The PDK used here is IHP SG13G2 with a modified .lib file: the timing, capacitance and power values were changed, while the .lef, .gds and wire RC files are unchanged. All results below are for the modified .lib, and differ from what the original PDK gives.

<file path="src/rtl/mips_pkg.sv">
// Shared encodings for the MIPS control path: opcodes, datapath select codes,
// sequencer state encoding, trap causes and the control word.
package mips_pkg;

  localparam int unsigned OP_W = 6;

  localparam logic [OP_W-1:0] OP_RTYPE = 6'b000000;
  localparam logic [OP_W-1:0] OP_LW    = 6'b100011;
  localparam logic [OP_W-1:0] OP_SW    = 6'b101011;
  localparam logic [OP_W-1:0] OP_BEQ   = 6'b000100;
  localparam logic [OP_W-1:0] OP_BNE   = 6'b000101;
  localparam logic [OP_W-1:0] OP_J     = 6'b000010;
  localparam logic [OP_W-1:0] OP_ADDI  = 6'b001000;

  localparam logic [1:0] ALU_OP_ADD   = 2'b00;
  localparam logic [1:0] ALU_OP_SUB   = 2'b01;
  localparam logic [1:0] ALU_OP_FUNCT = 2'b10;

  localparam logic [1:0] ALU_SRC_B_B       = 2'b00;
  localparam logic [1:0] ALU_SRC_B_FOUR    = 2'b01;
  localparam logic [1:0] ALU_SRC_B_IMM     = 2'b10;
  localparam logic [1:0] ALU_SRC_B_IMM_SH2 = 2'b11;

  localparam logic [1:0] PC_SRC_ALU    = 2'b00;
  localparam logic [1:0] PC_SRC_ALUOUT = 2'b01;
  localparam logic [1:0] PC_SRC_JUMP   = 2'b10;

  localparam logic [1:0] TRAP_NONE    = 2'b00;
  localparam logic [1:0] TRAP_ILLEGAL = 2'b01;
  localparam logic [1:0] TRAP_TIMEOUT = 2'b10;

  typedef enum logic [3:0] {
    ST_FETCH  = 4'd0,
    ST_DECODE = 4'd1,
    ST_MEMADR = 4'd2,
    ST_MEMRD  = 4'd3,
    ST_MEMWB  = 4'd4,
    ST_MEMWR  = 4'd5,
    ST_EXEC   = 4'd6,
    ST_RWB    = 4'd7,
    ST_ADDIEX = 4'd8,
    ST_IWB    = 4'd9,
    ST_BRANCH = 4'd10,
    ST_JUMP   = 4'd11,
    ST_TRAP   = 4'd12
  } state_e;

  typedef struct packed {
    logic       pc_write;
    logic       pc_write_beq;
    logic       pc_write_bne;
    logic       iord;
    logic       mem_read;
    logic       mem_write;
    logic       ir_write;
    logic       reg_dst;
    logic       mem_to_reg;
    logic       reg_write;
    logic       alu_src_a;
    logic [1:0] alu_src_b;
    logic [1:0] alu_op;
    logic [1:0] pc_source;
    logic       instr_done;
  } ctrl_t;

  // States that hold a memory request open and are guarded by the wait timer.
  function automatic logic is_mem_wait(state_e s);
    return (s == ST_FETCH) || (s == ST_MEMRD) || (s == ST_MEMWR);
  endfunction

endpackage

</file>
<file path="src/rtl/multicycle_control_if.sv">
// Control/datapath bundle between the multi-cycle sequencer and the shared datapath.
interface multicycle_control_if;
  import mips_pkg::*;

  logic [OP_W-1:0] opcode;
  logic            mem_ready;
  logic            pc_write;
  logic            pc_write_beq;
  logic            pc_write_bne;
  logic            iord;
  logic            mem_read;
  logic            mem_write;
  logic            ir_write;
  logic            reg_dst;
  logic            mem_to_reg;
  logic            reg_write;
  logic            alu_src_a;
  logic [1:0]      alu_src_b;
  logic [1:0]      alu_op;
  logic [1:0]      pc_source;
  logic            instr_done;
  logic            trap;
  logic [1:0]      trap_cause;

  modport master (
    input  opcode, mem_ready,
    output pc_write, pc_write_beq, pc_write_bne, iord, mem_read, mem_write, ir_write,
           reg_dst, mem_to_reg, reg_write, alu_src_a, alu_src_b, alu_op, pc_source,
           instr_done, trap, trap_cause
  );

  modport slave (
    output opcode, mem_ready,
    input  pc_write, pc_write_beq, pc_write_bne, iord, mem_read, mem_write, ir_write,
           reg_dst, mem_to_reg, reg_write, alu_src_a, alu_src_b, alu_op, pc_source,
           instr_done, trap, trap_cause
  );
endinterface

</file>
<file path="src/rtl/mem_wait_timer.sv">
// Counts consecutive memory wait cycles; flags the wait that reaches the limit.
module mem_wait_timer #(
  parameter int unsigned TMR_W = 5
) (
  input  logic             clk,
  input  logic             rst_n,
  input  logic             clear,
  input  logic             inc,
  input  logic [TMR_W-1:0] limit,
  output logic             expired_c
);

  logic [TMR_W-1:0] count_q, count_d;

  always_comb begin
    count_d = count_q;
    if (clear) begin
      count_d = '0;
    end else if (inc) begin
      count_d = count_q + TMR_W'(1);
    end
  end

  // The wait being counted this cycle is the one that hits the limit.
  assign expired_c = inc && ((count_q + TMR_W'(1)) == limit);

  always_ff @(posedge clk or negedge rst_n) begin
    if (!rst_n) begin
      count_q <= '0;
    end else begin
      count_q <= count_d;
    end
  end

endmodule

</file>
<file path="src/rtl/multicycle_control.sv">
// Moore sequencer for the multi-cycle MIPS core: steps the shared datapath through
// fetch/decode/execute/mem/writeback, stalls on memory and traps on faults.
module multicycle_control #(
  parameter int unsigned MEM_TIMEOUT = 16,
  parameter int unsigned TMR_W       = 5
) (
  input  logic                 clk,
  input  logic                 reset,
  multicycle_control_if.master bus
);
  import mips_pkg::*;

  state_e     state_q, state_d;
  logic [1:0] trap_cause_q, trap_cause_d;
  logic       is_lw_q, is_lw_d;
  logic       is_bne_q, is_bne_d;
  logic       tmr_clear_c, tmr_inc_c, tmr_expired_c;
  ctrl_t      ctrl_c;

  assign tmr_inc_c   = is_mem_wait(state_q) && !bus.mem_ready;
  assign tmr_clear_c = is_mem_wait(state_d) && (state_d != state_q);

  mem_wait_timer #(.TMR_W(TMR_W)) u_timer (
    .clk       (clk),
    .rst_n     (reset),
    .clear     (tmr_clear_c),
    .inc       (tmr_inc_c),
    .limit     (TMR_W'(MEM_TIMEOUT)),
    .expired_c (tmr_expired_c)
  );

  // Next-state and control decode.
  always_comb begin
    state_d      = state_q;
    trap_cause_d = trap_cause_q;
    is_lw_d      = is_lw_q;
    is_bne_d     = is_bne_q;
    ctrl_c       = '0;

    unique case (state_q)
      ST_FETCH: begin
        ctrl_c.mem_read  = 1'b1;
        ctrl_c.alu_src_b = ALU_SRC_B_FOUR;
        ctrl_c.alu_op    = ALU_OP_ADD;
        ctrl_c.pc_source = PC_SRC_ALU;
        // Held in reset, the fetch handshake must not load IR/PC.
        ctrl_c.ir_write  = bus.mem_ready & reset;
        ctrl_c.pc_write  = bus.mem_ready & reset;
        if (bus.mem_ready) begin
          state_d = ST_DECODE;
        end else if (tmr_expired_c) begin
          state_d      = ST_TRAP;
          trap_cause_d = TRAP_TIMEOUT;
        end
      end
      ST_DECODE: begin
        ctrl_c.alu_src_b = ALU_SRC_B_IMM_SH2;
        is_lw_d  = (bus.opcode == OP_LW);
        is_bne_d = (bus.opcode == OP_BNE);
        if ((bus.opcode == OP_LW) || (bus.opcode == OP_SW)) begin
          state_d = ST_MEMADR;
        end else if (bus.opcode == OP_RTYPE) begin
          state_d = ST_EXEC;
        end else if (bus.opcode == OP_ADDI) begin
          state_d = ST_ADDIEX;
        end else if ((bus.opcode == OP_BEQ) || (bus.opcode == OP_BNE)) begin
          state_d = ST_BRANCH;
        end else if (bus.opcode == OP_J) begin
          state_d = ST_JUMP;
        end else begin
          state_d      = ST_TRAP;
          trap_cause_d = TRAP_ILLEGAL;
        end
      end
      ST_MEMADR: begin
        ctrl_c.alu_src_a = 1'b1;
        ctrl_c.alu_src_b = ALU_SRC_B_IMM;
        state_d = is_lw_q ? ST_MEMRD : ST_MEMWR;
      end
      ST_MEMRD: begin
        ctrl_c.mem_read = 1'b1;
        ctrl_c.iord     = 1'b1;
        if (bus.mem_ready) begin
          state_d = ST_MEMWB;
        end else if (tmr_expired_c) begin
          state_d      = ST_TRAP;
          trap_cause_d = TRAP_TIMEOUT;
        end
      end
      ST_MEMWB: begin
        ctrl_c.reg_write  = 1'b1;
        ctrl_c.mem_to_reg = 1'b1;
        ctrl_c.instr_done = 1'b1;
        state_d = ST_FETCH;
      end
      ST_MEMWR: begin
        ctrl_c.mem_write  = 1'b1;
        ctrl_c.iord       = 1'b1;
        ctrl_c.instr_done = bus.mem_ready;
        if (bus.mem_ready) begin
          state_d = ST_FETCH;
        end else if (tmr_expired_c) begin
          state_d      = ST_TRAP;
          trap_cause_d = TRAP_TIMEOUT;
        end
      end
      ST_EXEC: begin
        ctrl_c.alu_src_a = 1'b1;
        ctrl_c.alu_src_b = ALU_SRC_B_B;
        ctrl_c.alu_op    = ALU_OP_FUNCT;
        state_d = ST_RWB;
      end
      ST_RWB: begin
        ctrl_c.reg_write  = 1'b1;
        ctrl_c.reg_dst    = 1'b1;
        ctrl_c.instr_done = 1'b1;
        state_d = ST_FETCH;
      end
      ST_ADDIEX: begin
        ctrl_c.alu_src_a = 1'b1;
        ctrl_c.alu_src_b = ALU_SRC_B_IMM;
        state_d = ST_IWB;
      end
      ST_IWB: begin
        ctrl_c.reg_write  = 1'b1;
        ctrl_c.instr_done = 1'b1;
        state_d = ST_FETCH;
      end
      ST_BRANCH: begin
        ctrl_c.alu_src_a    = 1'b1;
        ctrl_c.alu_op       = ALU_OP_SUB;
        ctrl_c.pc_source    = PC_SRC_ALUOUT;
        ctrl_c.pc_write_beq = !is_bne_q;
        ctrl_c.pc_write_bne = is_bne_q;
        ctrl_c.instr_done   = 1'b1;
        state_d = ST_FETCH;
      end
      ST_JUMP: begin
        ctrl_c.pc_write   = 1'b1;
        ctrl_c.pc_source  = PC_SRC_JUMP;
        ctrl_c.instr_done = 1'b1;
        state_d = ST_FETCH;
      end
      ST_TRAP: begin
        state_d = ST_TRAP;
      end
      default: begin
        state_d = ST_FETCH;
      end
    endcase
  end

  always_ff @(posedge clk or negedge reset) begin
    if (!reset) begin
      state_q      <= ST_FETCH;
      trap_cause_q <= TRAP_NONE;
      is_lw_q      <= 1'b0;
      is_bne_q     <= 1'b0;
    end else begin
      state_q      <= state_d;
      trap_cause_q <= trap_cause_d;
      is_lw_q      <= is_lw_d;
      is_bne_q     <= is_bne_d;
    end
  end

  assign bus.pc_write     = ctrl_c.pc_write;
  assign bus.pc_write_beq = ctrl_c.pc_write_beq;
  assign bus.pc_write_bne = ctrl_c.pc_write_bne;
  assign bus.iord         = ctrl_c.iord;
  assign bus.mem_read     = ctrl_c.mem_read;
  assign bus.mem_write    = ctrl_c.mem_write;
  assign bus.ir_write     = ctrl_c.ir_write;
  assign bus.reg_dst      = ctrl_c.reg_dst;
  assign bus.mem_to_reg   = ctrl_c.mem_to_reg;
  assign bus.reg_write    = ctrl_c.reg_write;
  assign bus.alu_src_a    = ctrl_c.alu_src_a;
  assign bus.alu_src_b    = ctrl_c.alu_src_b;
  assign bus.alu_op       = ctrl_c.alu_op;
  assign bus.pc_source    = ctrl_c.pc_source;
  assign bus.instr_done   = ctrl_c.instr_done;
  assign bus.trap         = (state_q == ST_TRAP);
  assign bus.trap_cause   = trap_cause_q;

endmodule

</file>
<file path="src/flat_wrapper.sv">
// flat-port wrapper written by rule: the top's interface ports become plain ports
module multicycle_control_flat import mips_pkg::*;
#(
  parameter int unsigned MEM_TIMEOUT = 16,
  parameter int unsigned TMR_W       = 5
)
  (clk, reset, bus_opcode, bus_mem_ready, bus_pc_write, bus_pc_write_beq, bus_pc_write_bne, bus_iord, bus_mem_read, bus_mem_write, bus_ir_write, bus_reg_dst, bus_mem_to_reg, bus_reg_write, bus_alu_src_a, bus_alu_src_b, bus_alu_op, bus_pc_source, bus_instr_done, bus_trap, bus_trap_cause);
  multicycle_control_if bus_i ();
  input  logic clk;
  input  logic reset;
  input wire logic [$bits(bus_i.opcode)-1:0] bus_opcode;
  input wire logic [$bits(bus_i.mem_ready)-1:0] bus_mem_ready;
  output wire logic [$bits(bus_i.pc_write)-1:0] bus_pc_write;
  output wire logic [$bits(bus_i.pc_write_beq)-1:0] bus_pc_write_beq;
  output wire logic [$bits(bus_i.pc_write_bne)-1:0] bus_pc_write_bne;
  output wire logic [$bits(bus_i.iord)-1:0] bus_iord;
  output wire logic [$bits(bus_i.mem_read)-1:0] bus_mem_read;
  output wire logic [$bits(bus_i.mem_write)-1:0] bus_mem_write;
  output wire logic [$bits(bus_i.ir_write)-1:0] bus_ir_write;
  output wire logic [$bits(bus_i.reg_dst)-1:0] bus_reg_dst;
  output wire logic [$bits(bus_i.mem_to_reg)-1:0] bus_mem_to_reg;
  output wire logic [$bits(bus_i.reg_write)-1:0] bus_reg_write;
  output wire logic [$bits(bus_i.alu_src_a)-1:0] bus_alu_src_a;
  output wire logic [$bits(bus_i.alu_src_b)-1:0] bus_alu_src_b;
  output wire logic [$bits(bus_i.alu_op)-1:0] bus_alu_op;
  output wire logic [$bits(bus_i.pc_source)-1:0] bus_pc_source;
  output wire logic [$bits(bus_i.instr_done)-1:0] bus_instr_done;
  output wire logic [$bits(bus_i.trap)-1:0] bus_trap;
  output wire logic [$bits(bus_i.trap_cause)-1:0] bus_trap_cause;
  assign bus_i.opcode = bus_opcode;
  assign bus_i.mem_ready = bus_mem_ready;
  assign bus_pc_write = bus_i.pc_write;
  assign bus_pc_write_beq = bus_i.pc_write_beq;
  assign bus_pc_write_bne = bus_i.pc_write_bne;
  assign bus_iord = bus_i.iord;
  assign bus_mem_read = bus_i.mem_read;
  assign bus_mem_write = bus_i.mem_write;
  assign bus_ir_write = bus_i.ir_write;
  assign bus_reg_dst = bus_i.reg_dst;
  assign bus_mem_to_reg = bus_i.mem_to_reg;
  assign bus_reg_write = bus_i.reg_write;
  assign bus_alu_src_a = bus_i.alu_src_a;
  assign bus_alu_src_b = bus_i.alu_src_b;
  assign bus_alu_op = bus_i.alu_op;
  assign bus_pc_source = bus_i.pc_source;
  assign bus_instr_done = bus_i.instr_done;
  assign bus_trap = bus_i.trap;
  assign bus_trap_cause = bus_i.trap_cause;
  multicycle_control #(.MEM_TIMEOUT(MEM_TIMEOUT), .TMR_W(TMR_W)) u_core (.clk(clk), .reset(reset), .bus(bus_i));
endmodule
</file>
<file path="config.mk">
export PLATFORM = ihp-sg13g2
export DESIGN_NAME = multicycle_control_flat
export DESIGN_NICKNAME = d
export VERILOG_FILES = /design/src/rtl/mips_pkg.sv /design/src/rtl/multicycle_control_if.sv /design/src/rtl/mem_wait_timer.sv /design/src/rtl/multicycle_control.sv /design/src/flat_wrapper.sv
export SDC_FILE = /design/constraint.sdc
export NUM_CORES = 1
export LEC_CHECK = 0
export BUFFER_PORTS_ARGS = -buffer_cell sg13g2_buf_2
export CORE_UTILIZATION = 57
export DETAILED_ROUTE_END_ITERATION = 7
export HOLD_SLACK_MARGIN = 0.12
export LIB_FILES = /design/modified/sg13g2_stdcell_typ_1p20V_25C.lib
export PLACE_DENSITY = 0.91
export RECOVER_POWER = 50
export SYNTH_ARGS = -nofsm -noshare
export SYNTH_HDL_FRONTEND = slang
export SYNTH_HIERARCHICAL = 1
export SYNTH_SLANG_ARGS = --single-unit
</file>
<file path="constraint.sdc">
create_clock -name clk -period 2.45 [get_ports clk]
set_input_delay 0 -clock clk [delete_from_list [all_inputs] [get_ports clk]]
set_output_delay 0 -clock clk [all_outputs]
set_load 0.03 [all_outputs]
</file>
<file path="ihp-sg13g2_excerpts/config.mk">
# Excerpt of ihp-sg13g2/config.mk
# The design's config.mk overrides what is set with ?=.
export DONT_USE_CELLS += \
sg13g2_lgcp_1 \
sg13g2_sighold \
sg13g2_slgcp_1 \
sg13g2_dfrbp_2
export MIN_ROUTING_LAYER    ?= Metal2
export MAX_ROUTING_LAYER    ?= Metal5
</file>
<file path="ihp-sg13g2_excerpts/tech.lef">
# Excerpt of ihp-sg13g2/lef/sg13g2_tech.lef
LAYER Metal2
  TYPE ROUTING ;
  DIRECTION VERTICAL ;
  PITCH 0.48 ;
  WIDTH 0.20 ;
END Metal2
LAYER Metal3
  TYPE ROUTING ;
  DIRECTION HORIZONTAL ;
  PITCH 0.42 ;
  WIDTH 0.20 ;
END Metal3
LAYER Metal4
  TYPE ROUTING ;
  DIRECTION VERTICAL ;
  PITCH 0.48 ;
  WIDTH 0.20 ;
END Metal4
LAYER Metal5
  TYPE ROUTING ;
  DIRECTION HORIZONTAL ;
  PITCH 0.42 ;
  WIDTH 0.20 ;
END Metal5
# Excerpt of ihp-sg13g2/lef/sg13g2_stdcell.lef
SITE CoreSite
  CLASS CORE ;
  SIZE 0.48 BY 3.78 ;
END CoreSite
</file>
<file path="ihp-sg13g2_excerpts/setRC.tcl">
# Excerpt of ihp-sg13g2/setRC.tcl
# kohm/um and pF/um, for estimates until the routed wires are extracted.
set_layer_rc -layer Metal2 -resistance 2.53519E-03 -capacitance 1.69121E-04
set_layer_rc -layer Metal3 -resistance 1.54329E-03 -capacitance 1.82832E-04
set_layer_rc -layer Metal4 -resistance 6.31424E-04 -capacitance 1.66454E-04
set_layer_rc -layer Metal5 -resistance 6.84051E-04 -capacitance 8.57431E-05
set_wire_rc -signal -resistance 2.07259E-03 -capacitance 1.73072E-04
set_wire_rc -clock -resistance 2.48603E-03 -capacitance 1.44812E-04
</file>
<file path="ihp-sg13g2_excerpts/modified/cells.lib">
/* modified .lib: these are not the original PDK's values */
/* An excerpt, not the whole library; the values are the modified ones that the flow read. It holds,
   for a selection of cell families, the type with the most instances after synthesis (run 1). Some
   cells of the worst setup path after layout (run 1) are included. Delay tables are given for some
   arcs of that path, cut to the rows and columns near its slews and loads. Of an arc's conditions,
   only those that set its delay on the path are kept. Further tables are examples, with their first
   few index points only. Other cells, attributes and tables are omitted. */
/* /design/modified/sg13g2_stdcell_typ_1p20V_25C.lib (modified) */
library (sg13g2_stdcell_typ_1p20V_25C) {
  delay_model : table_lookup;
  capacitive_load_unit (1,pf);
  leakage_power_unit : "1pW";
  time_unit : "1ns";
  voltage_unit : "1V";
  input_threshold_pct_fall : 50;
  input_threshold_pct_rise : 50;
  nom_voltage : 1.2;
  output_threshold_pct_fall : 50;
  output_threshold_pct_rise : 50;
  slew_lower_threshold_pct_fall : 20;
  slew_lower_threshold_pct_rise : 20;
  slew_upper_threshold_pct_fall : 80;
  slew_upper_threshold_pct_rise : 80;
  power_lut_template (POWER_7x7ds1) {
    variable_1 : input_transition_time;
    variable_2 : total_output_net_capacitance;
  }
  lu_table_template (TIMING_DELAY_7x7ds1) {
    variable_1 : input_net_transition;
    variable_2 : total_output_net_capacitance;
  }
  power_lut_template (passive_POWER_7x1ds1) {
    variable_1 : input_transition_time;
  }
  cell (sg13g2_a21oi_1) {
    area : 9.072;
    cell_leakage_power : 141.951;
    pin (Y) {
      direction : "output";
      function : "!((A1*A2)+B1)";
      max_capacitance : 0.3;
      timing () {
        related_pin : "A2";
        timing_sense : negative_unate;
        timing_type : combinational;
        cell_rise (TIMING_DELAY_7x7ds1) {
          index_1 ("0.0186, 0.0966, 0.174");
          index_2 ("0.001, 0.0234");
          values ( \
            "0.0604401, 0.205096", \
            "0.091437, 0.241601", \
            "0.11015, 0.272224" \
          );
        }
      }
    }
    pin (A1) {
      direction : "input";
      capacitance : 0.00443046;
    }
    pin (A2) {
      direction : "input";
      capacitance : 0.00448275;
    }
    pin (B1) {
      direction : "input";
      capacitance : 0.00423109;
    }
  }
  cell (sg13g2_and2_1) {
    area : 9.072;
    cell_leakage_power : 155.499;
    pin (X) {
      direction : "output";
      function : "(A*B)";
      max_capacitance : 0.3;
      timing () {
        related_pin : "B";
        timing_sense : positive_unate;
        timing_type : combinational;
        cell_rise (TIMING_DELAY_7x7ds1) {
          index_1 ("0.0186, 0.0966");
          index_2 ("0.0234, 0.039");
          values ( \
            "0.103383, 0.13564", \
            "0.126846, 0.159144" \
          );
        }
      }
    }
    pin (A) {
      direction : "input";
      capacitance : 0.00315277;
    }
    pin (B) {
      direction : "input";
      capacitance : 0.00314479;
    }
  }
  cell (sg13g2_buf_1) {
    area : 7.2576;
    pin (X) {
      direction : "output";
      function : "A";
      max_capacitance : 0.3;
      timing () {
        related_pin : "A";
        timing_sense : positive_unate;
        timing_type : combinational;
        cell_rise (TIMING_DELAY_7x7ds1) {
          index_1 ("0.174, 0.3294, 0.6408, 1.263");
          index_2 ("0.001, 0.0234, 0.039");
          values ( \
            "0.0913334, 0.150286, 0.188622", \
            "0.116959, 0.17838, 0.216644", \
            "0.151409, 0.219127, 0.257063", \
            "0.19779, 0.277351, 0.315219" \
          );
        }
      }
    }
    pin (A) {
      direction : "input";
      capacitance : 0.00244446;
    }
  }
  cell (sg13g2_buf_8) {
    area : 23.5872;
    cell_leakage_power : 1156.79;
    pin (X) {
      direction : "output";
      function : "A";
      max_capacitance : 2.4;
    }
    pin (A) {
      direction : "input";
      capacitance : 0.00925104;
    }
  }
  cell (sg13g2_dfrbpq_1) {
    area : 48.9888;
    cell_leakage_power : 525.831;
    pin (Q) {
      direction : "output";
      function : "IQ";
      max_capacitance : 0.3;
      timing () {
        related_pin : "CLK";
        timing_sense : non_unate;
        timing_type : rising_edge;
        cell_fall (TIMING_DELAY_7x7ds1) {
          index_1 ("0.0186, 0.0966");
          index_2 ("0.039, 0.0648, 0.108");
          values ( \
            "0.25348, 0.312893, 0.412311", \
            "0.292867, 0.352249, 0.45151" \
          );
        }
      }
    }
    pin (CLK) {
      direction : "input";
      capacitance : 0.00265889;
      internal_power () {
        rise_power (passive_POWER_7x1ds1) {
          index_1 ("0.0186, 0.0966, 0.174");
          values ( \
            "0.0177853, 0.0171634, 0.0172059" \
          );
        }
      }
    }
    pin (D) {
      direction : "input";
      capacitance : 0.00136284;
    }
    pin (RESET_B) {
      direction : "input";
      capacitance : 0.00488319;
    }
    ff (IQ,IQN) {
      clear : "RESET_B'";
      clocked_on : "CLK";
      next_state : "D";
    }
  }
  cell (sg13g2_inv_1) {
    area : 5.4432;
    cell_leakage_power : 104.585;
    pin (Y) {
      direction : "output";
      function : "!(A)";
      max_capacitance : 0.3;
      timing () {
        related_pin : "A";
        timing_sense : negative_unate;
        timing_type : combinational;
        cell_rise (TIMING_DELAY_7x7ds1) {
          index_1 ("0.0186, 0.0966");
          index_2 ("0.001, 0.0234");
          values ( \
            "0.0160405, 0.0662196", \
            "0.0310701, 0.0993556" \
          );
        }
      }
    }
    pin (A) {
      direction : "input";
      capacitance : 0.00421515;
    }
  }
  cell (sg13g2_nand2_1) {
    area : 7.2576;
    cell_leakage_power : 103.182;
    pin (Y) {
      direction : "output";
      function : "!(A*B)";
      max_capacitance : 0.3;
    }
    pin (A) {
      direction : "input";
      capacitance : 0.00288593;
    }
    pin (B) {
      direction : "input";
      capacitance : 0.00297812;
    }
  }
  cell (sg13g2_nand4_1) {
    area : 10.8864;
    pin (Y) {
      direction : "output";
      function : "!(A*B*C*D)";
      max_capacitance : 0.3;
      timing () {
        related_pin : "A";
        timing_sense : negative_unate;
        timing_type : combinational;
        cell_fall (TIMING_DELAY_7x7ds1) {
          index_1 ("0.0186, 0.0966");
          index_2 ("0.001, 0.0234, 0.039");
          values ( \
            "0.0759991, 0.314159, 0.477091", \
            "0.110767, 0.358436, 0.521978" \
          );
        }
      }
    }
    pin (A) {
      direction : "input";
      capacitance : 0.00287103;
    }
    pin (B) {
      direction : "input";
      capacitance : 0.00301034;
    }
    pin (C) {
      direction : "input";
      capacitance : 0.00302907;
    }
    pin (D) {
      direction : "input";
      capacitance : 0.00299934;
    }
  }
  cell (sg13g2_nor2_1) {
    area : 7.2576;
    cell_leakage_power : 78.7773;
    pin (Y) {
      direction : "output";
      function : "!(A+B)";
      max_capacitance : 0.3;
      internal_power () {
        related_pin : "B";
        rise_power (POWER_7x7ds1) {
          index_1 ("0.0186, 0.0966, 0.174");
          index_2 ("0.001, 0.0234, 0.039");
          values ( \
            "0.0023832, 0.00282896, 0.00283163", \
            "0.0022942, 0.00255872, 0.00259661", \
            "0.00245861, 0.00253512, 0.00255543" \
          );
        }
      }
    }
    pin (A) {
      direction : "input";
      capacitance : 0.003588;
    }
    pin (B) {
      direction : "input";
      capacitance : 0.00344449;
    }
  }
  cell (sg13g2_nor4_1) {
    area : 10.8864;
    pin (Y) {
      direction : "output";
      function : "!(A+B+C+D)";
      max_capacitance : 0.3;
      timing () {
        related_pin : "B";
        timing_sense : negative_unate;
        timing_type : combinational;
        cell_rise (TIMING_DELAY_7x7ds1) {
          index_1 ("0.0966, 0.174");
          index_2 ("0.001, 0.0234, 0.039");
          values ( \
            "0.107468, 0.319245, 0.464479", \
            "0.120708, 0.335838, 0.481376" \
          );
        }
      }
    }
    pin (A) {
      direction : "input";
      capacitance : 0.00352436;
    }
    pin (B) {
      direction : "input";
      capacitance : 0.00354354;
    }
    pin (C) {
      direction : "input";
      capacitance : 0.00350735;
    }
    pin (D) {
      direction : "input";
      capacitance : 0.00334246;
    }
  }
  cell (sg13g2_o21ai_1) {
    area : 9.072;
    cell_leakage_power : 127.906;
    pin (Y) {
      direction : "output";
      function : "!((A1+A2)*B1)";
      max_capacitance : 0.3;
      timing () {
        related_pin : "B1";
        timing_sense : negative_unate;
        timing_type : combinational;
        when : "(!A1 * A2)";
        cell_rise (TIMING_DELAY_7x7ds1) {
          index_1 ("0.0186, 0.0966");
          index_2 ("0.001, 0.0234");
          values ( \
            "0.0249007, 0.0986698", \
            "0.0474924, 0.139893" \
          );
        }
      }
      internal_power () {
        related_pin : "B1";
        rise_power (POWER_7x7ds1) {
          index_1 ("0.0186, 0.0966");
          index_2 ("0.001, 0.0234, 0.039");
          values ( \
            "0.00279635, 0.00364434, 0.00363175", \
            "0.00254311, 0.00325461, 0.00331896" \
          );
        }
      }
    }
    pin (A1) {
      direction : "input";
      capacitance : 0.00370871;
    }
    pin (A2) {
      direction : "input";
      capacitance : 0.00367466;
    }
    pin (B1) {
      direction : "input";
      capacitance : 0.00353059;
    }
  }
  cell (sg13g2_or2_1) {
    area : 9.072;
    cell_leakage_power : 159.704;
    pin (X) {
      direction : "output";
      function : "(A+B)";
      max_capacitance : 0.3;
      timing () {
        related_pin : "A";
        timing_sense : positive_unate;
        timing_type : combinational;
        cell_rise (TIMING_DELAY_7x7ds1) {
          index_1 ("0.0186, 0.0966");
          index_2 ("0.001, 0.0234, 0.039");
          values ( \
            "0.0783497, 0.170054, 0.230426", \
            "0.130007, 0.222439, 0.282884" \
          );
        }
      }
    }
    pin (A) {
      direction : "input";
      capacitance : 0.00298719;
    }
    pin (B) {
      direction : "input";
      capacitance : 0.00277952;
    }
  }
  cell (sg13g2_tiehi) {
    area : 7.2576;
    cell_leakage_power : 79.5506;
    pin (L_HI) {
      direction : "output";
      function : "1";
    }
  }
  cell (sg13g2_xnor2_1) {
    area : 14.5152;
    cell_leakage_power : 151.918;
    pin (Y) {
      direction : "output";
      function : "!(A^B)";
      max_capacitance : 0.3;
      timing () {
        related_pin : "A";
        timing_sense : non_unate;
        timing_type : combinational;
        cell_rise (TIMING_DELAY_7x7ds1) {
          index_1 ("0.0186, 0.0966");
          index_2 ("0.001, 0.0234, 0.039");
          values ( \
            "0.042429, 0.145404, 0.215551", \
            "0.0639115, 0.170495, 0.240926" \
          );
        }
      }
    }
    pin (A) {
      direction : "input";
      capacitance : 0.00584666;
    }
    pin (B) {
      direction : "input";
      capacitance : 0.00529184;
    }
  }
}
</file>
The following results are with the modified .lib, not the original.
; ---- Cells and area after synthesis (run 1), for the excerpt's cell types
[synth_cells_by_type]
columns = lib_cell, n, area_um2
row1 = nor2_1, 27, 196.0
row2 = o21ai_1, 20, 181.4
row3 = nand2_1, 15, 108.9
row4 = dfrbpq_1, 13, 636.9
row5 = a21oi_1, 12, 108.9
row6 = xnor2_1, 7, 101.6
row7 = inv_1, 7, 38.1
row8 = and2_1, 6, 54.4
row9 = or2_1, 4, 36.3
row10 = buf_8, 3, 70.8
row11 = nand4_1, 3, 32.7
row12 = nor4_1, 3, 32.7
row13 = buf_1, 1, 7.3
row14 = tiehi, 1, 7.3
row15 = types not in the excerpt (21), 64, 740.2
row16 = total, 186, 2353.2

; ---- Worst setup path after layout (run 1), arc by arc
; Extracted parasitics: loads include the wires, and delays are computed at the effective capacitance, not at the whole load.
[layout_path_start]
path_kind = reg-to-reg
launch_clk_at_ns = 0.1455
[layout_arcs]
columns = lib_cell, arc, edge_in_out, input_wire_delay_ns, in_slew_ns, load_pF, arc_delay_ns
row1 = dfrbpq_1, CLK->Q, rise->fall, 0.0000, 0.0644, 0.0398, 0.2783
row2 = nand3b_1, A_N->Y, fall->fall, 0.0002, 0.1320, 0.0044, 0.1829
row3 = o21ai_1, B1->Y, fall->rise, 0.0000, 0.0920, 0.0042, 0.0592
row4 = and2_1, B->X, rise->rise, 0.0000, 0.0778, 0.0275, 0.1295
row5 = nand4_1, A->Y, rise->fall, 0.0002, 0.0891, 0.0065, 0.1679
row6 = nor4_1, B->Y, fall->rise, 0.0001, 0.1494, 0.0235, 0.3310
row7 = buf_1, A->X, rise->rise, 0.0002, 0.3426, 0.0217, 0.1752
row8 = nor3_1, C->Y, rise->fall, 0.0003, 0.0875, 0.0045, 0.0438
row9 = nand2b_1, A_N->Y, fall->fall, 0.0000, 0.0460, 0.0063, 0.1284
row10 = a21oi_1, A2->Y, fall->rise, 0.0001, 0.0792, 0.0075, 0.1280
row11 = o21ai_1, A2->Y, rise->fall, 0.0001, 0.0985, 0.0066, 0.0849
row12 = o21ai_1, A1->Y, fall->rise, 0.0000, 0.0601, 0.0046, 0.1021
row13 = nor4_1, D->Y, rise->fall, 0.0000, 0.0920, 0.0255, 0.0992
row14 = nor2_1, A->Y, fall->rise, 0.0004, 0.0948, 0.0020, 0.0565
[layout_capture]
t_arrival_ns = 2.1142
required_time_ns = 2.4774
slack_ns = 0.3632

The following results are with the modified .lib, not the original.
==> results of run 1 <==
## per-layer routing
metal | vias to the layer above | GRT usage | wire length, um
Metal2 | 623 | 0.170 | 2460
Metal1 | 733 | - | -
Metal3 | 31 | 0.109 | 2130
Metal5 | - | 0 | 0
Metal4 | 0 | 0 | 85
## worst register-to-register path, stage delays in order, from the launching register on
cell,delay (ps)
dfrbpq_1,280
nand3b_1,180
o21ai_1,60
and2_1,130
nand4_1,170
nor4_1,330
buf_1,180
nor3_1,40
nand2b_1,130
a21oi_1,130
o21ai_1,90
o21ai_1,100
nor4_1,100
nor2_1,60
## logic make-up after synthesis
kind of cell / count (synthesis) / synth area share
buf+inv: 15 / 0.0848
compound gates: 40 / 0.168
simple gates: 107 / 0.415
other cells: 2 / 0.00617
xor+xnor: 9 / 0.0555
flops: 13 / 0.271
## synthesized netlist by cell type (all sizes together)
| master | count |
|---|---|
| a21o | 4 |
| a21oi | 12 |
| a221oi | 3 |
| a22oi | 1 |
| and2 | 6 |
| and3 | 2 |
| and4 | 1 |
| buf | 8 |
| dfrbpq | 13 |
| inv | 7 |
| nand2 | 17 |
| nand2b | 15 |
| nand3 | 4 |
| nand3b | 3 |
| nand4 | 3 |
| nor2 | 29 |
| nor2b | 7 |
| nor3 | 11 |
| nor4 | 4 |
| o21ai | 20 |
| or2 | 4 |
| or3 | 1 |
| tiehi | 1 |
| tielo | 1 |
| xnor2 | 7 |
| xor2 | 2 |
## flip-flops by register name, indices dropped and copies added (netlist names)
register                cells
u_core/state_q              4
u_core/bus.trap_cause       2
u_core/is_bne_q             1
u_core/u_timer/count_q      5
u_core/is_lw_q              1
## power by group
part           switching (uW)  internal [uW]
Combinational             351            229
Sequential               39.9            544
Clock                    41.1           29.1
## final timing paths
| path | cells past startpoint | slack (ps) | endpoint |
|---|---|---|---|
| min in group asynchronous | 2 | 400 | u_core/bus.trap_cause[1] |
| min reg2reg | 2 | 320 | u_core/bus.trap_cause[0] |
| min | 4 | 130 | u_core/is_lw_q |
| max | 13 | 360 | u_core/u_timer/count_q[3] |
| max in group asynchronous | 4 | 1690 | u_core/u_timer/count_q[1] |
| max reg2reg | 13 | 360 | u_core/u_timer/count_q[3] |
## metrics by stage
stage	std cells	hold WS, ps	worst slack (ps)
final	242	126	363
after floorplan	202	96.4	472
after global routing	242	146	201
after global placement	236	196	519
after CTS	242	126	416
after detailed placement	236	199	455
## cell type report
cell class | count | area [um2] | area share
timing repair buffer | 44 | 374 | 0.138
inverter | 7 | 38.1 | 0.0140
multi-input combinational | 156 | 1500 | 0.552
clock buffer | 4 | 36.3 | 0.0134
tie | 18 | 131 | 0.0481
sequential | 13 | 637 | 0.235
## placed cells by master, fill, tap and decap left out, drive strengths merged, types with 4 or more instances in the layout
cell type,count
and2,6
dfrbpq,13
or2,4
nand2,17
inv,7
xnor2,7
nand2b,15
nor2b,7
tielo,17
nor3,11
nand3,4
nor4,4
buf,46
a21o,4
nor2,29
a21oi,12
o21ai,20
## what timing repair did
| action | 4_1_cts | 5_1_grt |
|---|---|---|
| setup buffers | 0 | 0 |
| hold endpoints to repair | 5 | 0 |
| hold buffers | 2 | 0 |
==> flow_summary_export.csv, run 1 <==
group,metric,value,unit
status,status,"complete, no violations",
yosys,synth_area_leaders,"dfrbpq_1, nor2_1, o21ai_1, nand2_1, a21oi_1",
sta,post-route-period-util,0.852,
drt,drt-vias-per-instance,5.73,
floorplanning,tap_cells,0,
clock_tree,cts_htree_levels,1,
worst_setup_path,path_cells,"nand3b_1, o21ai_1, and2_1, nand4_1, nor4_1, buf_1, nor3_1, nand2b_1, a21oi_1, o21ai_1, o21ai_1, nor4_1, nor2_1",
global_routing,antenna_found_initial,0,
global_routing,grt_pass1_wl,7650,um
clock_tree,cts_resized,0,
floorplanning,core_area,0.00386,mm2
sta,tightestPinTransition,364,ps
worst_hold_path,holdCritStartpoint,"bus_opcode[3]",
worst_setup_path,crit_type,"flop to flop",
power_and_ir_drop,vdd_ir_drop_max,4.97,mV
yosys,yosysSeqAreaShare,0.271,
floorplanning,io_pins,30,
drt,route.detailed.drc,0,
power_and_ir_drop,p_leak,0.104,uW
cells_and_area,syn2layout_area_growth,15.3,%
clock_tree,cts_buffers,3,
clock_tree,cts_root_buf,"buf_2",
place,dpl_cell_area,0.00267,mm2
drt,detail_route.first_pass.iterations,4,
global_routing,grt_max_degree,9,
yosys,synth_cells,186,
clock_tree,clk_path_buf_depth,2,
yosys,synth_top_cell_by_area,"dfrbpq_1",
clock_tree,cts_tree,"done",
worst_setup_path,reg2reg_from,"u_core/state_q[2]",
yosys,yosys_register_bits,13,
worst_setup_path,endpoint_kind,"flop",
worst_setup_path,critPathLaunchType,"flop",
power_and_ir_drop,power_density,455,mW/mm2
yosys,synthesis.area,0.00235,mm2
clock_tree,clk_latency,150,ps
sta,hold_violations,0,
place,numPortBuffers,29,
worst_setup_path,path_delay_family,"simple AND/OR/NAND/NOR gates",
drt,final_antenna_net_count,0,
sta,worst_clock_skew,2.52,ps
worst_setup_path,cp_common_cell,"o21ai_1",
drt,dr_total_vias,1387,
sta,rsz0062_at_grt,"no",
cells_and_area,drive_gt1_frac,0.132,
floorplanning,rows,16,
drt,post_drt_wl_per_cell,19.3,um
cells_and_area,final_area,0.00271,mm2
sta,slew_viol_final,0,
sta,max_freq,0.479,GHz
cells_and_area,diodes,0,
yosys,ys_types,35,
flow_run,max-cap-violations,0,
drt,routed_wirelength,4670,um
drt,drtIter0Drc,119,
worst_setup_path,max_stage_delay,330,ps
global_routing,grt_usage,0.0678,
power_and_ir_drop,p_total,1230,uW
clock_tree,clock-sinks,13,
clock_tree,path_clk_slew,60,ps
cells_and_area,final_util,0.703,
global_routing,grt_pass1_vias,1358,
yosys,synth_top_area_frac,0.271,
cells_and_area,nFillCells,213,
worst_setup_path,slowest_stage,"nor4_1",
sta,setup_viol,0,
worst_setup_path,cp.required,2480,ps
yosys,synth_warnings,5,
cells_and_area,fin_nets,252,
sta,final.min_clock_period,2090,ps
yosys,avgSynthCellArea,12.7,um2
worst_setup_path,critPathBufInv,1,
sta,fin_setup_tns,0,ps
floorplanning,dieArea,0.00985,mm2
worst_setup_path,critPathArrivalTime,2110,ps
worst_setup_path,crit_fanout,6,
worst_setup_path,crit_start,"u_core/state_q[2]",
floorplanning,die_w,99.3,um
sta,relSlewSlack,0.855,
place,place.gp.congestion,0.508,
floorplanning,start_util,0.609,
worst_hold_path,hold_path_class,"primary input to flop",
place,hpwlAfterDp,3770,um
sta,drv_fanout,0,
global_routing,overflow,0,
floorplanning,die_h,99.3,um
Power figures use the tool's default switching activity.
==> run 2: changes to the inputs <==
REMOVE_ABC_BUFFERS = 1   (was not set)
The following results are with the modified .lib, not the original.
==> run 2 against run 1 <==
  * Register-to-register slack gained 20 ps
  * Global-route usage down 0.13 points
  * Core utilization grew 0.66 points
  * Wire length fell by 4.8%
  * Via count shrank 3.5%
  * Power decreased by 0.94%
  * Flip-flop and latch count unchanged
  * First-iteration DRC count is 44% lower
  * Worst setup slack improved by 18 ps
  * Combinational power barely moved
  * Critical endpoint is now u_core/u_timer/count_q[1]
  * Largest power group is now combinational cells
  * Highest routed layer unchanged
==> flow_summary_export.csv, run 2 (same netlist as run 1, synthesis figures left out) <==
group,metric,value,unit
floorplanning,dieArea,0.00985,mm2
power_and_ir_drop,p_total,1220,uW
sta,rsz0062_at_grt,"no",
worst_setup_path,rrSetupSlack,380,ps
global_routing,grt_usage,0.0665,
worst_hold_path,hold_path_class,"primary input to flop",
place,hpwlAfterDp,3670,um
floorplanning,start_util,0.609,
cells_and_area,drive_gt1_frac,0.128,
cells_and_area,nFillCells,224,
drt,route.detailed.drc,0,
sta,post-route-period-util,0.845,
drt,drt-vias-per-instance,5.51,
drt,dr_wl_metal3,1710,um
sta,max_freq,0.483,GHz
worst_setup_path,critPathBufInv,1,
worst_setup_path,path_cells,"nand4_1, xnor2_1, nand4_1, nor4_1, buf_1, nor3_1, nand2b_1, a21oi_1, o21ai_1, o21ai_1, nor4_1, nor2_1",
sta,fin_setup_tns,0,ps
worst_setup_path,endpoint_kind,"flop",
global_routing,antenna_found_initial,0,
cells_and_area,layout_common_cells,"nor2_1, buf_2, o21ai_1, buf_1, tielo",
place,place.gp.congestion,0.491,
drt,final_antenna_net_count,0,
drt,routed_wirelength,4450,um
floorplanning,tap_cells,0,
clock_tree,cts_resized,0,
worst_setup_path,crit_type,"flop to flop",
drt,drtIter0Drc,67,
floorplanning,die_w,99.3,um
power_and_ir_drop,vdd_ir_drop_max,3.12,mV
worst_setup_path,critPathArrivalTime,2090,ps
power_and_ir_drop,power_density,446,mW/mm2
cells_and_area,syn2layout_area_growth,16.4,%
global_routing,overflow,0,
flow_run,max-cap-violations,0,
sta,final.min_clock_period,2070,ps
drt,detail_route.first_pass.iterations,4,
floorplanning,core_area,0.00386,mm2
global_routing,grt_max_degree,9,
worst_setup_path,critPathLaunchType,"flop",
global_routing,grt_pass1_vias,1287,
clock_tree,clock-sinks,13,
worst_setup_path,path_delay_family,"simple AND/OR/NAND/NOR gates",
cells_and_area,diodes,0,
place,numPortBuffers,29,
status,status,"complete, no violations",
floorplanning,io_pins,30,
cells_and_area,mostFrequentLayoutCell,"nor2_1",
worst_setup_path,crit_fanout,8,
sta,relSlewSlack,0.849,
drt,post_drt_wl_per_cell,18.3,um
clock_tree,clk_path_buf_depth,2,
drt,wl_metal2,2680,um
clock_tree,path_clk_slew,60,ps
power_and_ir_drop,p_leak,0.103,uW
drt,dr_total_vias,1339,
clock_tree,clk_latency,140,ps
cells_and_area,largest_reg_flops,5,
sta,drv_fanout,0,
sta,hold_violations,0,
clock_tree,cts_tree,"done",
sta,tightestPinTransition,378,ps
sta,setup_viol,0,
cells_and_area,top_register,"u_core/u_timer/count_q",
worst_setup_path,slowest_stage,"nor4_1",
sta,worst_clock_skew,0.812,ps
clock_tree,cts_htree_levels,1,
sta,slew_viol_final,0,
cells_and_area,multiInputGateArea,0.00149,mm2
cells_and_area,final_util,0.710,
cells_and_area,seqCellArea,637,um2
cells_and_area,fin_nets,253,
worst_setup_path,max_stage_delay,350,ps
floorplanning,rows,16,
drt,route.top_layer_used,"Metal4",
drt,wl_metal4,57,um
worst_setup_path,cp.required,2470,ps
global_routing,grt_pass1_wl,7510,um
clock_tree,cts_buffers,3,
floorplanning,die_h,99.3,um
clock_tree,cts_root_buf,"buf_2",
run 2: changes by cell type in the layout (fill, tap and decap cells not counted):
cell and delta:
buf_1 -3, nand2b_2 -2, buf_2 +1, nand2b_1 +2
dlygate4sd3_1 +3
run 2: tightest hold or removal path, stage by stage:
cell and delay [ps]:
buf_2 80, nand2b_1 110, o21ai_1 80
run 2: path summary, 6_finish.rpt:
path,start,to,cells past startpoint
min in group asynchronous,reset,u_core/bus.trap_cause[1],2
max,u_core/u_timer/count_q[0],u_core/u_timer/count_q[1],12
min reg2reg,u_core/bus.trap_cause[0],u_core/bus.trap_cause[0],2
min,bus_mem_ready,u_core/state_q[3],3
max reg2reg,u_core/u_timer/count_q[0],u_core/u_timer/count_q[1],12
max in group asynchronous,reset,u_core/u_timer/count_q[0],3
run 2: timing repair:
item,CTS,global route
hold buffers,5,0
setup buffers,0,0
hold endpoints to repair,7,0
run 2: layer usage:
metal | track usage | vias to the layer above
Metal1 | - | 741
Metal2 | 0.185 | 582
Metal3 | 0.0923 | 16
Metal4 | 0 | 0
Metal5 | 0 | -
run 2: through the flow:
step	hold WS [ps]	std cells	instance area [um2]	setup WS, ps
2_1_floorplan	96.4	194	2310	422
3_3_place_gp	210	234	2650	476
3_5_place_dp	213	234	2650	432
4_1_cts	173	243	2770	410
5_1_grt	187	243	2740	166
6_report	174	243	2740	381
run 2: layout make-up:
type / instances / area share
timing repair buffer: 45 / 0.150
sequential: 13 / 0.232
multi-input combinational: 156 / 0.543
tie: 18 / 0.0477
inverter: 7 / 0.0139
clock buffer: 4 / 0.0132
run 2: where the power goes:
group / total, uW / switching, uW / internal, uW
Combinational: 580 / 351 / 229
Clock: 67.9 / 38.8 / 29.0
Sequential: 575 / 30.1 / 545
Total: 1220 / 420 / 803
==> run 3: changes to the inputs <==
ABC_AREA = 1   (was not set)
CORE_UTILIZATION = 51   (was 57)
PLACE_DENSITY = 0.87   (was 0.91)
clock period = 1.7 ns   (was 2.45 ns; I/O delays follow)
The following results are with the modified .lib, not the original.
==> run 3 against run 2 <==
  * The run now ends with setup timing unresolved
  * Wire length is 32% higher
  * Sequential power rose by 60%
  * Die area increased by 3.7%
  * Register-to-register slack got worse by 700 ps
  * Synthesized cell count increased by 5.9%
  * Flip-flop and latch count is the same
  * Final area rose by 15%
  * Non-clock buffer count up 43
  * Sequential share of layout area shrank 2.8 points
  * Final cell count increased by 20%
  * Critical endpoint is now u_core/u_timer/count_q[2]
  * Highest routed layer is now Metal5
==> flow_summary_export.csv, run 3 <==
group,metric,value,unit
sta,postLayoutSetupSlackWorst,-322,ps
global_routing,grt_max_degree,8,
place,hpwlAfterDp,3960,um
sta,max_freq,0.495,GHz
sta,drv_fanout,0,
cells_and_area,mostFrequentLayoutCell,"buf_1",
clock_tree,clk_latency,150,ps
cells_and_area,diodes,0,
sta,hold_violations,0,
floorplanning,io_pins,30,
yosys,synth_common_cells,"nor2_1, inv_1, dfrbpq_1, nor2b_1, nor2_2",
yosys,ys_types,24,
yosys,avgSynthCellArea,11.3,um2
status,violations,"setup timing",
power_and_ir_drop,p_leak,0.120,uW
yosys,synth_cells,197,
worst_setup_path,crit_type,"flop to flop",
floorplanning,tap_cells,0,
sta,fin_setup_tns,-1520,ps
drt,final_antenna_net_count,0,
yosys,synth_top_area_frac,0.286,
sta,tightestPinTransition,194,ps
worst_setup_path,cp.required,1740,ps
global_routing,grt_usage,0.0787,
cells_and_area,seqCellArea,644,um2
sta,final.min_clock_period,2020,ps
clock_tree,path_clk_slew,70,ps
cells_and_area,layout_common_cells,"buf_1, buf_2, nor2_1, inv_1, nor2_2",
sta,post-route-period-util,1.19,
clock_tree,cts_htree_levels,1,
worst_hold_path,hold_path_class,"primary input to flop",
drt,routed_wirelength,5880,um
drt,dr_total_vias,1530,
cells_and_area,final_util,0.747,
sta,slew_viol_final,0,
worst_setup_path,endpoint_kind,"flop",
sta,relSlewSlack,0.922,
power_and_ir_drop,vdd_ir_drop_max,7.94,mV
yosys,synth_top_cell_by_area,"dfrbpq_1",
yosys,synthSimpleGateAreaFrac,0.429,
cells_and_area,multiInputGateArea,0.00136,mm2
global_routing,overflow,0,
place,place.gp.congestion,0.491,
clock_tree,cts_tree,"done",
floorplanning,start_util,0.527,
yosys,yosysSeqAreaShare,0.286,
yosys,yosys.cell_count.top_type,"nor2_1",
yosys,synth_comb_area_leader,"simple AND/OR/NAND/NOR gates",
worst_setup_path,path_delay_family,"simple AND/OR/NAND/NOR gates",
sta,setup_viol,5,
sta,worst_clock_skew,6.12,ps
yosys,synth_warnings,5,
yosys,synth_ff_type,"dfrbpq_1",
flow_run,max-cap-violations,0,
worst_setup_path,crit_fanout,4,
floorplanning,core_area,0.00423,mm2
drt,post_drt_wl_per_cell,20.2,um
clock_tree,clock-sinks,13,
cells_and_area,top_register,"u_core/u_timer/count_q",
clock_tree,cts_root_buf,"buf_2",
yosys,synthMuxAreaShare,0.00897,
power_and_ir_drop,power_density,802,mW/mm2
clock_tree,cts_buffers,3,
place,place_ws,-359,ps
cells_and_area,syn2layout_area_growth,41.8,%
worst_setup_path,cp_common_cell,"nor2_2",
cells_and_area,drive_gt1_frac,0.364,
yosys,synth_area_leaders,"dfrbpq_1, nor2_1, inv_1, xnor2_1, nor2_2",
yosys,synth_xor_area_frac,0.0587,
yosys,yosys_register_bits,13,
worst_setup_path,critPathLaunchType,"flop",
floorplanning,rows,17,
global_routing,grt_pass1_wl,9370,um
sta,rsz0062_at_grt,"yes",
floorplanning,dieArea,0.0102,mm2
clock_tree,clk_path_buf_depth,2,
worst_setup_path,max_stage_delay,260,ps
drt,drt-vias-per-instance,5.26,
drt,detail_route.first_pass.iterations,4,
cells_and_area,fin_nets,301,
drt,route.detailed.drc,0,
global_routing,grt_pass1_vias,1543,
drt,drtIter0Drc,145,
cells_and_area,nFillCells,198,
floorplanning,die_h,101,um
worst_setup_path,critPathArrivalTime,2060,ps
global_routing,antenna_found_initial,0,
yosys,synthesis.area,0.00223,mm2
yosys,synth_compound_area_frac,0.0757,
status,status,"complete, but fails checks",
floorplanning,die_w,101,um
worst_setup_path,slowest_stage,"dfrbpq_2",
place,numPortBuffers,29,
worst_setup_path,critPathBufInv,9,
cells_and_area,largest_reg_flops,5,
## run 3: changes by cell type after synthesis, sizes merged, moves of 6 or more
cell    delta
nor2b     +10
buf        -6
nor2      +25
nand2b    -15
nand2      -8
o21ai     -15
a21oi      -6
inv       +41
## run 3: worst paths after layout
kind                                     startpoint                   endpoint  slack (ps)  cells after the start
min in group asynchronous                     reset  u_core/u_timer/count_q[1]         420                      2
max in group asynchronous                     reset  u_core/u_timer/count_q[3]         900                      4
setup reg to reg                  u_core/state_q[0]  u_core/u_timer/count_q[2]        -320                     30
setup / recovery                  u_core/state_q[0]  u_core/u_timer/count_q[2]        -320                     30
hold reg to reg            u_core/bus.trap_cause[1]   u_core/bus.trap_cause[1]         350                      1
hold / removal                        bus_opcode[1]            u_core/is_bne_q         130                      5
## run 3: tightest hold or removal path: stages
cell     delay [ps]
buf_2            60
nor3_2           30
and2_1           60
a22oi_1          80
inv_1            30
## run 3: cell type report
cell class                      instances  area share
Sequential cell                        13       0.204
Tie cell                                6      0.0138
Clock buffer                            4      0.0115
Inverter                               48      0.0954
Multi-Input combinational cell        132       0.429
Timing Repair Buffer                   88       0.246
## run 3: what timing repair did
item	4_1_cts	5_1_grt
endpoints found under the setup margin	5	8
setup buffers	17	4
pin swaps	18	11
hold buffers	3	0
endpoints found under the hold margin	6	0
resized for setup	24	15
## run 3: metal layers
layer	share of wire	up-vias	track usage	routed length [um]
Metal1	-	778	-	-
Metal2	0.54	660	0.226	3170
Metal3	0.37	90	0.0999	2150
Metal4	0.095	2	0.00851	557
Metal5	0.00017	-	0	1
## run 3: logic make-up (layout without fill, tap and decap cells)
logic type,count (synthesis),count (layout)
muxes,1,1
xor gates and xnor gates,9,9
other,2,6
buffers and inverters,50,140
DFF,13,13
and+or+nand+nor,105,105
AOI/OAI and AO/OA,17,17
## run 3: through the flow
step	hold WS, ps	cell area (um2)	instances	total power, uW
2_1_floorplan	97.3	2240	199	1730
3_3_place_gp	201	2820	271	2080
3_5_place_dp	204	2820	271	2110
4_1_cts	130	3130	294	2380
5_1_grt	154	3160	291	2660
6_report	128	3160	291	2530
## run 3: where the power goes
group / internal (uW) / total (uW) / switching [uW]
clock: 42.1 / 107 / 64.8
sequential: 862 / 920 / 57.9
combinational: 650 / 1510 / 857
total: 1550 / 2530 / 980
